[config.mk]
export PLATFORM = asap7
export DESIGN_NAME = spi_cfg_bridge
export DESIGN_NICKNAME = d
export VERILOG_FILES = /design/src/rtl/spi_cfg_bridge.sv
export SDC_FILE = /design/constraint.sdc
export NUM_CORES = 1
export LEC_CHECK = 0
export ABC_AREA = 1
export BUFFER_PORTS_ARGS = -buffer_cell BUFx2_ASAP7_75t_R
export CORE_ASPECT_RATIO = 2
export CORE_MARGIN = 0.5
export CORE_UTILIZATION = 40
export CORNER = TC
export DETAILED_ROUTE_END_ITERATION = 8
export PLACE_DENSITY = 0.7
export SETUP_SLACK_MARGIN = 15.0
export SLEW_MARGIN = 30
export SYNTH_ARGS = -nofsm -noshare
export SYNTH_HDL_FRONTEND = slang
export SYNTH_SLANG_ARGS = --single-unit
[constraint.sdc]
# times in ps, capacitances in fF
create_clock -name clk -period 370 [get_ports clk]
set_input_delay 55.5 -clock clk [delete_from_list [all_inputs] [get_ports clk]]
set_output_delay 55.5 -clock clk [all_outputs]
set_load 1 [all_outputs]
[src/rtl/spi_cfg_bridge.sv]
// rtl/spi_cfg_bridge.sv - SPI slave to config register bridge
// Receives {RW, address, data} frames MSB first on an asynchronous SPI link,
// issues one-cycle register writes or returns register read data on miso.
module spi_cfg_bridge #(
  parameter int ADDR_W = 3,
  parameter int DATA_W = 16
) (
  input  logic              clk,
  input  logic              reset,
  input  logic              sclk,
  input  logic              cs_n,
  input  logic              mosi,
  output logic              miso,
  output logic              cfg_write,
  output logic [ADDR_W-1:0] cfg_address,
  output logic [DATA_W-1:0] cfg_wdata,
  input  logic [DATA_W-1:0] cfg_rdata,
  output logic              frame_err
);

  localparam int FRAME_LEN = 1 + ADDR_W + DATA_W;
  localparam int HDR_LEN   = 1 + ADDR_W;
  localparam int CNT_W     = $clog2(FRAME_LEN + 1);

  typedef enum logic [2:0] {
    IDLE   = 3'd0,
    HDR    = 3'd1,
    DATA   = 3'd2,
    COMMIT = 3'd3,
    DONE   = 3'd4
  } state_t;

  state_t r_state;

  // Synchronizer stages plus one delayed copy for edge detection
  logic r_sclk_s1, r_sclk_s2, r_sclk_d;
  logic r_cs_s1, r_cs_s2, r_cs_d;
  logic r_mosi_s1, r_mosi_s2;

  // Counts cycles after reset so the synchronizer flush is not seen as a cs_n fall
  logic [1:0] r_settle;

  // The newest bit lives in mosi, so DATA_W-1 stored bits complete a data word
  logic [DATA_W-2:0] r_shift;
  logic [CNT_W-1:0]  r_bit_cnt;
  logic              r_rw;
  logic [1:0]        r_rd_dly;
  logic [DATA_W-1:0] r_tx;

  logic              r_miso;
  logic              r_cfg_write;
  logic [ADDR_W-1:0] r_cfg_address;
  logic [DATA_W-1:0] r_cfg_wdata;
  logic              r_frame_err;

  logic              w_sclk_rise;
  logic              w_sclk_fall;
  logic              w_cs_fall;
  logic [DATA_W-1:0] w_shift_next;

  assign w_sclk_rise  = r_sclk_s2 & ~r_sclk_d;
  assign w_sclk_fall  = ~r_sclk_s2 & r_sclk_d;
  assign w_cs_fall    = ~r_cs_s2 & r_cs_d & (r_settle == 2'd3);
  assign w_shift_next = {r_shift, r_mosi_s2};

  assign miso        = r_miso;
  assign cfg_write   = r_cfg_write;
  assign cfg_address = r_cfg_address;
  assign cfg_wdata   = r_cfg_wdata;
  assign frame_err   = r_frame_err;

  // Two-flop synchronizers; idle levels are cs_n high and sclk low
  always_ff @(posedge clk or posedge reset) begin
    if (reset) begin
      r_sclk_s1 <= 1'b0;
      r_sclk_s2 <= 1'b0;
      r_sclk_d  <= 1'b0;
      r_cs_s1   <= 1'b1;
      r_cs_s2   <= 1'b1;
      r_cs_d    <= 1'b1;
      r_mosi_s1 <= 1'b0;
      r_mosi_s2 <= 1'b0;
    end else begin
      r_sclk_s1 <= sclk;
      r_sclk_s2 <= r_sclk_s1;
      r_sclk_d  <= r_sclk_s2;
      r_cs_s1   <= cs_n;
      r_cs_s2   <= r_cs_s1;
      r_cs_d    <= r_cs_s2;
      r_mosi_s1 <= mosi;
      r_mosi_s2 <= r_mosi_s1;
    end
  end

  // Post-reset settle counter: a cs_n held low through reset must not start a frame
  always_ff @(posedge clk or posedge reset) begin
    if (reset) begin
      r_settle <= 2'd0;
    end else if (r_settle != 2'd3) begin
      r_settle <= r_settle + 2'd1;
    end
  end

  // Frame FSM: shifts in header and data, drives the register port and miso
  always_ff @(posedge clk or posedge reset) begin
    if (reset) begin
      r_state       <= IDLE;
      r_shift       <= '0;
      r_bit_cnt     <= '0;
      r_rw          <= 1'b0;
      r_rd_dly      <= 2'd0;
      r_tx          <= '0;
      r_miso        <= 1'b0;
      r_cfg_write   <= 1'b0;
      r_cfg_address <= '0;
      r_cfg_wdata   <= '0;
      r_frame_err   <= 1'b0;
    end else begin
      r_cfg_write <= 1'b0;
      r_frame_err <= 1'b0;
      case (r_state)
        IDLE: begin
          r_miso    <= 1'b0;
          r_bit_cnt <= '0;
          r_shift   <= '0;
          r_rd_dly  <= 2'd0;
          if (w_cs_fall) begin
            r_state <= HDR;
          end
        end
        HDR: begin
          if (r_cs_s2) begin
            r_state     <= IDLE;
            r_frame_err <= 1'b1;
          end else if (w_sclk_rise) begin
            r_shift   <= w_shift_next[DATA_W-2:0];
            r_bit_cnt <= r_bit_cnt + CNT_W'(1);
            if (r_bit_cnt == CNT_W'(HDR_LEN - 1)) begin
              r_cfg_address <= w_shift_next[ADDR_W-1:0];
              r_rw          <= w_shift_next[ADDR_W];
              // Read: address is out next cycle, rdata settles one cycle later
              if (!w_shift_next[ADDR_W]) begin
                r_rd_dly <= 2'd3;
              end
              r_state <= DATA;
            end
          end
        end
        DATA: begin
          if (r_cs_s2) begin
            r_state     <= IDLE;
            r_frame_err <= 1'b1;
            r_miso      <= 1'b0;
            r_rd_dly    <= 2'd0;
          end else begin
            if (w_sclk_rise) begin
              r_shift   <= w_shift_next[DATA_W-2:0];
              r_bit_cnt <= r_bit_cnt + CNT_W'(1);
              if (r_bit_cnt == CNT_W'(FRAME_LEN - 1)) begin
                if (r_rw) begin
                  r_cfg_write <= 1'b1;
                  r_cfg_wdata <= w_shift_next;
                end
                r_state <= COMMIT;
              end
            end
            if (w_sclk_fall && !r_rw) begin
              r_miso <= r_tx[DATA_W-1];
              r_tx   <= {r_tx[DATA_W-2:0], 1'b0};
            end
            // Load placed last so it takes precedence over a shift in the same cycle
            if (r_rd_dly != 2'd0) begin
              r_rd_dly <= r_rd_dly - 2'd1;
              if (r_rd_dly == 2'd1) begin
                r_tx <= cfg_rdata;
              end
            end
          end
        end
        COMMIT: begin
          if (w_sclk_fall) begin
            r_miso <= 1'b0;
          end
          r_state <= DONE;
        end
        DONE: begin
          // Extra clocks of an over-length frame are ignored; miso returns low
          if (w_sclk_fall) begin
            r_miso <= 1'b0;
          end
          if (r_cs_s2) begin
            r_miso  <= 1'b0;
            r_state <= IDLE;
          end
        end
        default: begin
          r_state <= IDLE;
        end
      endcase
    end
  end

endmodule

==> results of run 1 <==
==> cells in the mapped netlist, drive strengths merged (2+ instances only) <==
| cell | number | area, sq um |
|---|---|---|
| AND3 | 5 | 0.5686 |
| AO21 | 41 | 3.674 |
| DFFASRHQN | 74 | 28.05 |
| INV | 66 | 3.047 |
| AOI21 | 6 | 0.6998 |
| OR3 | 2 | 0.1750 |
| OAI21 | 10 | 1.166 |
| OA21 | 17 | 1.735 |
| BUF | 14 | 1.327 |
| AO22 | 15 | 2.114 |
| AND2 | 4 | 0.3499 |
| NAND3 | 8 | 1.283 |
| NOR2 | 53 | 4.695 |
| NAND2 | 40 | 3.558 |
==> stage by stage <==
stage	cells	area, sq um	power [W]	setup slack [ps]	util, %
final	607	64.68	0.0007316	60.23	49.29
after global routing	607	64.68	0.0007624	45.08	49.29
after CTS	607	64.68	0.0007354	61.88	49.29
after detailed placement	588	62.36	0.0005810	68.47	47.52
after global placement	588	62.36	0.0005785	71.99	47.52
after floorplan	435	56.50	0.0005512	28.06	-
==> registers in the layout, summed over array words and instances, names as in the netlist <==
name	cells
r_sclk_s2	1
r_bit_cnt	5
r_mosi_s1	1
miso	1
cfg_address	3
r_state	3
r_tx	16
cfg_wdata	16
cfg_write	1
r_rd_dly	2
r_cs_s1	1
r_sclk_d	1
r_mosi_s2	1
r_shift	15
r_cs_d	1
r_sclk_s1	1
frame_err	1
r_rw	1
r_cs_s2	1
r_settle	2
==> per-layer routing <==
metal | track usage (%) | share of wire, %
M2 | 14.69 | 37
M3 | 14.51 | 53
M4 | 2.149 | 6.4
M5 | 2.409 | 2.8
M6 | 0 | 0
M7 | 0 | 0
==> where the power goes <==
group | total (W) | switching [W] | internal, W
combinational | 0.000309 | 0.000177 | 0.000132
sequential | 0.000267 | 0.0000426 | 0.000225
clock | 0.000155 | 0.0000988 | 0.0000565
total | 0.000732 | 0.000318 | 0.000413
==> layout by cell type (no fill, tap or decap), types with 3 or more instances in the layout <==
cell type / synthesis / layout
AND2x2: 4 / 4
DFFASRHQNx1: 74 / 74
AOI21x1: 6 / 6
AO21x2: 6 / 6
INVx2: 4 / 5
OA21x2: 17 / 17
AO22x1: 5 / 5
NAND3x1: 8 / 8
AO22x2: 10 / 10
NAND2x1: 39 / 39
BUFx2: 5 / 45
TIEHIx1: 1 / 74
INVx4: 1 / 3
AO21x1: 35 / 35
INVx1: 59 / 58
NOR2x1: 52 / 52
AND3x1: 3 / 3
BUFx4: 0 / 9
OAI21x1: 10 / 10
BUFx6f: 2 / 3
INVx3: 2 / 3
==> cells by family after synthesis <==
logic type / Yosys count / synth area share, %
AO/OA/AOI/OAI: 92 / 18.38
flip-flops: 74 / 52.63
buffers and inverters: 80 / 8.206
AND/OR/NAND/NOR: 114 / 20.40
XOR/XNOR: 1 / 0.3009
other: 1 / 0.08206
==> layout make-up <==
cell class                 count  area, sq um  share of cell area (%)
tie                           74        3.237                   5.005
clock buffer                   9       0.9185                   1.420
sequential                    74        28.05                   43.37
clock inverter                 7        1.181                   1.826
inverter                      66        3.062                   4.734
multi-input combinational    207        20.83                   32.21
timing repair buffer          50        3.893                   6.019
tap                          120        3.499                   5.410
==> final timing paths <==
| kind | end | start | cells past startpoint | slack (ps) |
|---|---|---|---|---|
| hold / removal | r_mosi_s1 | mosi | 2 | 4 |
| setup reg to reg | r_tx[6] | r_state[1] | 7 | 60 |
| setup / recovery | r_tx[6] | r_state[1] | 7 | 60 |
| hold reg to reg | r_cs_s2 | r_cs_s1 | 1 | 45 |
| min in group asynchronous | r_tx[13] | reset | 2 | 17 |
| max in group asynchronous | r_rw | reset | 3 | 250 |
==> summary.txt, run 1 <==
Status
  • Outcome: complete, no violations

CTS
  • Clock transition at path regs: 27 ps
  • CTS H-tree depth: 3
  • Post-CTS Hold Buffers: 3
  • CTS tree: done
  • Number of CTS-inserted buffers: 9
  • Post-CTS Setup Inserts: 0
  • Post-CTS resize count: 0
  • CTS max path bufs: 2
  • Root Buffer: BUFx4
  • Clock sinks: 74
  • Clk Latency, worst-skew pair: 65 ps

Global routing
  • Number of global-route vias before repair: 3208
  • Largest net degree at the start of global routing: 46
  • First-pass GRT wire length: 1417 um
  • Total global-route track usage: 6.898%
  • GRT overflow: 0

Setup path
  • CP startpoint kind: register
  • Critical Path RT: 418 ps
  • CP Cell Sequence: INVx4 -> NAND3x1 -> NOR2x1 -> OAI21x1 -> BUFx3 -> NAND2x1 -> OA21x2
  • Crit path buf inv count: 2
  • Max incr delay on CP: 87 ps
  • CP Capture Type: register
  • CP Class: reg2reg
  • Delay-heaviest family, CP: flip-flops
  • Critical-path maximum fanout: 12
  • Worst path arrival time: 358 ps
  • Worst-path cell with the longest stage delay: DFFASRHQNx1

Floorplanning
  • Die width: 9.162 um
  • Core area: 131.2 sq um
  • Starting Density: 40.62%
  • Std cell rows: 60
  • I/O pin count: 43
  • Die extent in y: 17.32 um
  • Die area: 158.7 sq um

Power
  • Pleak: 41.18 nW
  • Pwr Density: 11310 mW/mm^2
  • Worst vdd rail ir drop: 2657 uV

Timing
  • RSZ-0062 raised after global routing: no
  • Fmax: 3228 MHz
  • Max-slew headroom at the worst pin: 57.14%
  • Fin Setup TNS: 0 ps
  • Hold WS: 3.730 ps
  • Final Skew: 4.487 ps
  • Final setup violation count: 0
  • Fin crit share: 83.72%
  • Final hold violation count: 0
  • Slew Limit Fails: 0
  • Actual slew at the worst max-slew pin: 137.1 ps
  • Min cycle time layout: 309.8 ps

Layout
  • Layout fillers: 717
  • Area Growth Syn to Fin: 21.34%
  • Ant. Diodes: 0
  • Final net count: 503
  • Share of cells above drive strength 1: 24.23%

Flow run
  • MaxCap Viol Count: 0

Route
  • Drt first-iter violations: 24
  • Via count: 3242
  • DR WL/cell: 1.354 um
  • DRC viols: 0
  • WL M2: 306 um
  • M3 Wirelength: 439 um
  • Avg Vias per Cell: 5.341
  • Wirelength, routed: 822 um
  • Remaining antenna violation count: 0
  • WL M4: 53 um
  • Total iterations of the first detailed-routing run: 3

Synth
  • Post-synth top flop: DFFASRHQNx1
  • Unique masters post-synth: 33
  • Syn. warnings: 1
  • FF+latch count, synth: 74
  • Async set-reset flop share out of synthesis: 100.0%
  • Mapped Area: 53.30 sq um
  • Post-Synthesis Cells: 362
  • Sequential area share after synthesis: 52.63%
  • Syn_area_per_cell: 0.1472 sq um

Place
  • Buffers on Ports: 42
  • Routability congestion estimate: 0.5278
  • Post-DP HPWL: 602.5 um

Worst hold path
  • Worst min path class: in2reg
Note: power is estimated with default switching activity, not from simulation.
==> run 2: changes to the inputs <==
--- a/config.mk
+++ b/config.mk
@@ -5,7 +5,7 @@
 export SDC_FILE = /design/constraint.sdc
 export NUM_CORES = 1
 export LEC_CHECK = 0
-export ABC_AREA = 1
+export ABC_AREA = 0
 export BUFFER_PORTS_ARGS = -buffer_cell BUFx2_ASAP7_75t_R
 export CORE_ASPECT_RATIO = 2
 export CORE_MARGIN = 0.5
==> constraint.sdc (replaced) <==
# times in ps, capacitances in fF
create_clock -name clk -period 300 [get_ports clk]
set_input_delay 45 -clock clk [delete_from_list [all_inputs] [get_ports clk]]
set_output_delay 45 -clock clk [all_outputs]
set_load 1 [all_outputs]
==> run 2 against run 1 <==
Non-clock buffer count increased by 16. Final cell count decreased by 4.6%. Largest power group is now sequential cells. Worst hold slack improved by 0.84 ps. Combinational power increased by 9.1%. Sequential share of layout area increased by 1.3 points. Sequential power increased by 40%. Sequential cell count unchanged.
==> summary.txt, run 2 <==
Setup path
  • CP Class: reg2reg
  • Terminus of the critical flop-to-flop path: r_shift[10]
  • CP Capture Type: register
  • Critical Path RT: 343 ps
  • R2r setup slk: 20 ps
  • CP startpoint kind: register
  • Critical-path maximum fanout: 20
  • Worst path arrival time: 324 ps
  • R2r startpoint: r_state[1]
  • R2R cell count: 6

Synth
  • Yosys top cell area share: 54.88%
  • Mapped Area: 51.12 sq um
  • Count leader, synth: DFFASRHQNx1
  • Post-synth top flop: DFFASRHQNx1
  • Unique masters post-synth: 31
  • Largest cells by area after synthesis: DFFASRHQNx1 (55%), NAND2x1 (7.5%), OAI21x1 (5.2%)
  • Async set-reset flop share out of synthesis: 100.0%
  • Syn_area_per_cell: 0.1578 sq um
  • Syn. warnings: 1
  • Sequential area share after synthesis: 54.88%
  • Top cells by count, synth: DFFASRHQNx1 (74), NAND2x1 (44), INVx1 (40)
  • Area leader, netlist: DFFASRHQNx1
  • FF+latch count, synth: 74
  • Post-Synthesis Cells: 324

Route
  • DR WL/cell: 1.382 um
  • Drt first-iter violations: 53
  • Wirelength, routed: 800 um
  • DRC viols: 0
  • Remaining antenna violation count: 0
  • Avg Vias per Cell: 5.618
  • Total iterations of the first detailed-routing run: 4
  • Via count: 3253

Global routing
  • Number of global-route vias before repair: 2990
  • GRT overflow: 0
  • First-pass GRT wire length: 1311 um
  • Largest net degree at the start of global routing: 43
  • Total global-route track usage: 6.774%

CTS
  • Number of CTS-inserted buffers: 9
  • Clock sinks: 74
  • Clk Latency, worst-skew pair: 63 ps
  • Root Buffer: BUFx4
  • CTS H-tree depth: 3
  • CTS tree: done
  • CTS max path bufs: 2
  • Post-CTS resize count: 0
  • Clock transition at path regs: 22 ps

Layout
  • Share of cells above drive strength 1: 28.63%
  • Final net count: 478
  • Layout fillers: 693
  • Ant. Diodes: 0
  • Most frequent cells in the layout: DFFASRHQNx1 (74), TIEHIx1 (74), BUFx2 (50)
  • Finished Cell Area: 62.74 sq um
  • Area Growth Syn to Fin: 22.73%
  • Filler-free cell count of the finished design: 579

Status
  • Outcome: complete, no violations

Floorplanning
  • Die width: 8.993 um
  • Die extent in y: 16.99 um
  • Std cell rows: 59
  • Core area: 126.5 sq um
  • I/O pin count: 43
  • Starting Density: 40.42%
  • Die area: 152.8 sq um

Worst hold path
  • Worst hold start: cfg_rdata[0]
  • Worst min path class: in2reg
  • Hold depth: 2
  • Min-Delay Endpoint: r_tx[0]

Timing
  • Slew Limit Fails: 0
  • Min cycle time layout: 280.3 ps
  • Final Skew: 4.226 ps
  • Fmax: 3568 MHz
  • Final hold violation count: 0
  • RSZ-0062 raised after global routing: yes
  • Final setup violation count: 0
  • Max-slew headroom at the worst pin: 62.47%
  • Fin crit share: 93.43%
  • Actual slew at the worst max-slew pin: 120.1 ps
  • Fin Setup TNS: 0 ps

Power
  • Worst vdd rail ir drop: 3580 uV
  • Pleak: 45.14 nW
  • Pwr Density: 14140 mW/mm^2

Place
  • Buffers on Ports: 42
  • Dpl cells: 553
  • Post-DP HPWL: 565.6 um
  • Routability congestion estimate: 0.5073
  • Placed cell areas: 60.36 sq um

Flow run
  • MaxCap Viol Count: 0
==> run 2: changes by cell type after synthesis, moves of 8 or more <==
| cell | before | now |
|---|---|---|
| AND4x1 | 0 | 8 |
| AO21x1 | 35 | 9 |
| AO22x2 | 10 | 0 |
| AOI21x1 | 6 | 17 |
| INVx1 | 59 | 40 |
| NAND3x1 | 8 | 0 |
| NOR2x1 | 52 | 2 |
| OA211x2 | 0 | 17 |
| OAI21x1 | 10 | 23 |
| OR3x1 | 2 | 23 |
==> run 2: final cells by class <==
type,count,area (sq um),share of cell area [%]
clock buffers,11,1.166,1.859
tie cells,74,3.237,5.159
repair buffers,66,5.234,8.343
flip-flops and latches,74,28.05,44.71
clock inverters,4,0.3353,0.5345
well taps,118,3.441,5.485
multi-input cells,190,19.35,30.84
inverters,42,1.925,3.068
==> run 2: timing repair <==
action / CTS / global route
setup endpoints to repair: 0 / 31
hold buffers: 7 / 0
setup buffers: 0 / 3
endpoints found under the hold margin: 12 / 0
==> run 2: critical path, cell delays in order (launching register included) <==
cell and delay, ps:
DFFASRHQNx1 87, OR2x2 34, AND4x1 36, OAI21x1 22
BUFx6f 31, OR3x1 36, OAI21x1 9
==> run 2: metal layers <==
| metal | part of all wire, % | up-vias | track usage, % | wire (um) |
|---|---|---|---|---|
| M5 | 2.5 | 0 | 2.196 | 20 |
| M4 | 5.8 | 26 | 1.885 | 46 |
| M1 | - | 1282 | - | - |
| M3 | 53 | 116 | 13.62 | 421 |
| M6 | 0 | 0 | 0 | 0 |
| M2 | 39 | 1829 | 15.67 | 311 |
| M7 | 0 | - | 0 | 0 |
==> run 2: worst max path at each step <==
stage                           start  slack, ps           to  cells past startpoint
after detailed placement   r_state[1]         20  r_shift[10]                      6
final                      r_state[1]         20  r_shift[10]                      6
after global routing       r_state[1]         15   r_shift[2]                      6
after floorplan           r_rd_dly[0]         27     r_tx[10]                      7
after global placement     r_state[1]         21     r_tx[13]                      6
after CTS                  r_state[1]         19      r_tx[6]                      6
==> run 2: cell families (layout without fill, tap and decap cells) <==
| logic type | Yosys count | after routing | synth area share, % |
|---|---|---|---|
| compound gates | 93 | 94 | 20.31 |
| xor+xnor | 1 | 1 | 0.3137 |
| buf+inv | 60 | 123 | 7.387 |
| flops | 74 | 74 | 54.88 |
| other cells | 1 | 74 | 0.08557 |
| simple gates | 95 | 95 | 17.03 |
==> run 2: power breakdown <==
group	internal [W]	switching, W
registers	0.000314	0.0000608
clock network	0.0000746	0.000101
logic	0.000139	0.000198
total	0.000528	0.000360
==> run 2: metrics by stage <==
| step | worst slack [ps] | hold slack [ps] | util, % | total power, W |
|---|---|---|---|---|
| global route | 14.88 | 1.128 | 49.61 | 0.0009227 |
| floorplan | 27.45 | 34.62 | - | 0.0006650 |
| global placement | 21.39 | 47.03 | 47.73 | 0.0007094 |
| CTS | 19.22 | 2.859 | 49.33 | 0.0008862 |
| finish | 19.70 | 4.573 | 49.61 | 0.0008874 |
| detailed placement | 19.69 | 47.34 | 47.73 | 0.0007121 |
==> run 3: changes to the inputs <==
--- a/config.mk
+++ b/config.mk
@@ -12,6 +12,7 @@
 export CORE_UTILIZATION = 40
 export CORNER = TC
 export DETAILED_ROUTE_END_ITERATION = 8
+export MAX_ROUTING_LAYER = M5
 export PLACE_DENSITY = 0.7
 export SETUP_SLACK_MARGIN = 15.0
 export SLEW_MARGIN = 30
==> run 3 against run 2 <==
Critical path type unchanged. Register-to-register slack worse by 4 ps. Global-route usage is 2.3 points higher. Sequential power hardly changed. First-iteration DRC count is 79% higher. Power is 3.4% higher. Wire length is 0.50% higher. Combinational power is 3% higher. Worst hold slack better by 1.5 ps. Utilization is 0.29 points higher. Fmax is 1.5% lower. Sequential cell count stayed put. Via count is 1.4% higher.
==> summary.txt, run 3 (synthesized netlist as in run 2, its figures left out) <==
Status
  • Outcome: complete, no violations

Global routing
  • Total global-route track usage: 9.041%
  • GRT overflow: 0
  • First-pass GRT wire length: 1349 um
  • Largest net degree at the start of global routing: 43
  • Number of global-route vias before repair: 3059

Layout
  • Area Growth Syn to Fin: 23.45%
  • Filler-free cell count of the finished design: 581
  • Layout fillers: 681
  • Sequential Area: 28.05 sq um
  • Share of cells above drive strength 1: 29.16%
  • Final net count: 479
  • Area of the multi-input gates: 19.26 sq um
  • Finished Cell Area: 63.10 sq um
  • Ant. Diodes: 0
  • Most frequent cells in the layout: DFFASRHQNx1 (74), TIEHIx1 (74), BUFx2 (50)

Route
  • Drt first-iter violations: 95
  • DRC viols: 0
  • Remaining antenna violation count: 0
  • Total iterations of the first detailed-routing run: 3
  • DR WL/cell: 1.384 um
  • Avg Vias per Cell: 5.678
  • Wirelength, routed: 804 um
  • Via count: 3299

Timing
  • Actual slew at the worst max-slew pin: 126.7 ps
  • Final hold violation count: 0
  • Final setup violation count: 0
  • Final Skew: 4.333 ps
  • Max-slew headroom at the worst pin: 60.41%
  • Min cycle time layout: 284.6 ps
  • Slew Limit Fails: 0
  • Fmax: 3513 MHz
  • Fin crit share: 94.88%
  • RSZ-0062 raised after global routing: yes
  • Fin Setup TNS: 0 ps
  • Setup ws final: 15.36 ps

Setup path
  • Critical Path RT: 346 ps
  • CP Capture Type: register
  • CP startpoint kind: register
  • CP Class: reg2reg
  • Worst path arrival time: 331 ps
  • Critical-path maximum fanout: 15

CTS
  • Clock transition at path regs: 24 ps
  • CTS H-tree depth: 3
  • Root Buffer: BUFx4
  • Clk Latency, worst-skew pair: 63 ps
  • Clock sinks: 74
  • Number of CTS-inserted buffers: 9
  • CTS tree: done
  • CTS max path bufs: 2

Place
  • Placed cell areas: 60.36 sq um
  • Buffers on Ports: 42
  • Post-DP HPWL: 569.2 um
  • Routability congestion estimate: 0.5183
  • Setup Slack @ Placement: 18.45 ps
  • Dpl cells: 553

Power
  • Switching Share: 40.14%
  • Logic pwr share: 37.9%
  • Clock share of power: 21.2%
  • Worst vdd rail ir drop: 3860 uV
  • Total Power: 0.0009176 W
  • Switching Power: 0.0003684 W
  • Pwr Density: 14540 mW/mm^2
  • Seq pwr share: 40.9%
  • P_int: 0.0005492 W
  • Pleak: 45.60 nW

Floorplanning
  • Starting Density: 40.42%
  • Std cell rows: 59
  • Core area: 126.5 sq um
  • I/O pin count: 43
  • Die area: 152.8 sq um
  • Die width: 8.993 um
  • Die extent in y: 16.99 um

Flow run
  • MaxCap Viol Count: 0

Worst hold path
  • Worst min path class: in2async
-- run 3: power by group through the flow --
stage          clock [W]  combinational, W  sequential [W]
3_5_place_dp           0          0.000330        0.000383
3_3_place_gp           0          0.000328        0.000382
2_1_floorplan          0          0.000293        0.000372
6_report        0.000194          0.000348        0.000375
5_1_grt         0.000206          0.000368        0.000380
4_1_cts         0.000198          0.000333        0.000375
-- run 3: repair_timing --
action / 4_1_cts / 5_1_grt
hold endpoints to repair: 15 / 1
hold buffers: 7 / 1
resized for setup: 0 / 3
setup buffers: 0 / 3
endpoints found under the setup margin: 0 / 28
-- run 3: final timing paths --
check                           start           end  slack, ps  cells past startpoint
max                        r_state[1]       r_tx[6]         15                      6
min                             reset    r_state[2]          6                      3
max reg2reg                r_state[1]       r_tx[6]         15                      6
min reg2reg                 r_sclk_s1     r_sclk_s2         45                      1
max in group asynchronous       reset  r_bit_cnt[1]        191                      4
min in group clk                 mosi     r_mosi_s1         13                      3
-- run 3: critical path, cell delays in order, from the launching register on --
cell	delay (ps)
DFFASRHQNx1	90
INVx5	17
AND4x1	38
BUFx3	29
OA21x2	41
OA211x2	34
AO21x1	16
-- run 3: metal layers --
layer	share of wire, %	wire length (um)	vias to the layer above	track usage, %
M7	0	0	-	-
M6	0	0	0	-
M5	2.7	22	0	2.663
M4	6.3	51	31	1.497
M3	52	420	141	13.84
M2	38	309	1844	16.10
M1	-	-	1283	-
-- run 3: cell type report --
cell class / count / share of cell area [%]
clock buffers: 11 / 2.056
clock inverters: 5 / 0.6932
inverters: 42 / 3.050
multi-input cells: 189 / 30.52
flip-flops and latches: 74 / 44.45
well taps: 118 / 5.453
tie cells: 74 / 5.129
repair buffers: 68 / 8.641
-- run 3: through the flow --
step                hold WS (ps)  util [%]
detailed placement         47.54     47.73
floorplan                  34.62         -
finish                     6.068     49.90
global route               3.713     49.90
CTS                        1.141     49.51
global placement           47.00     47.73
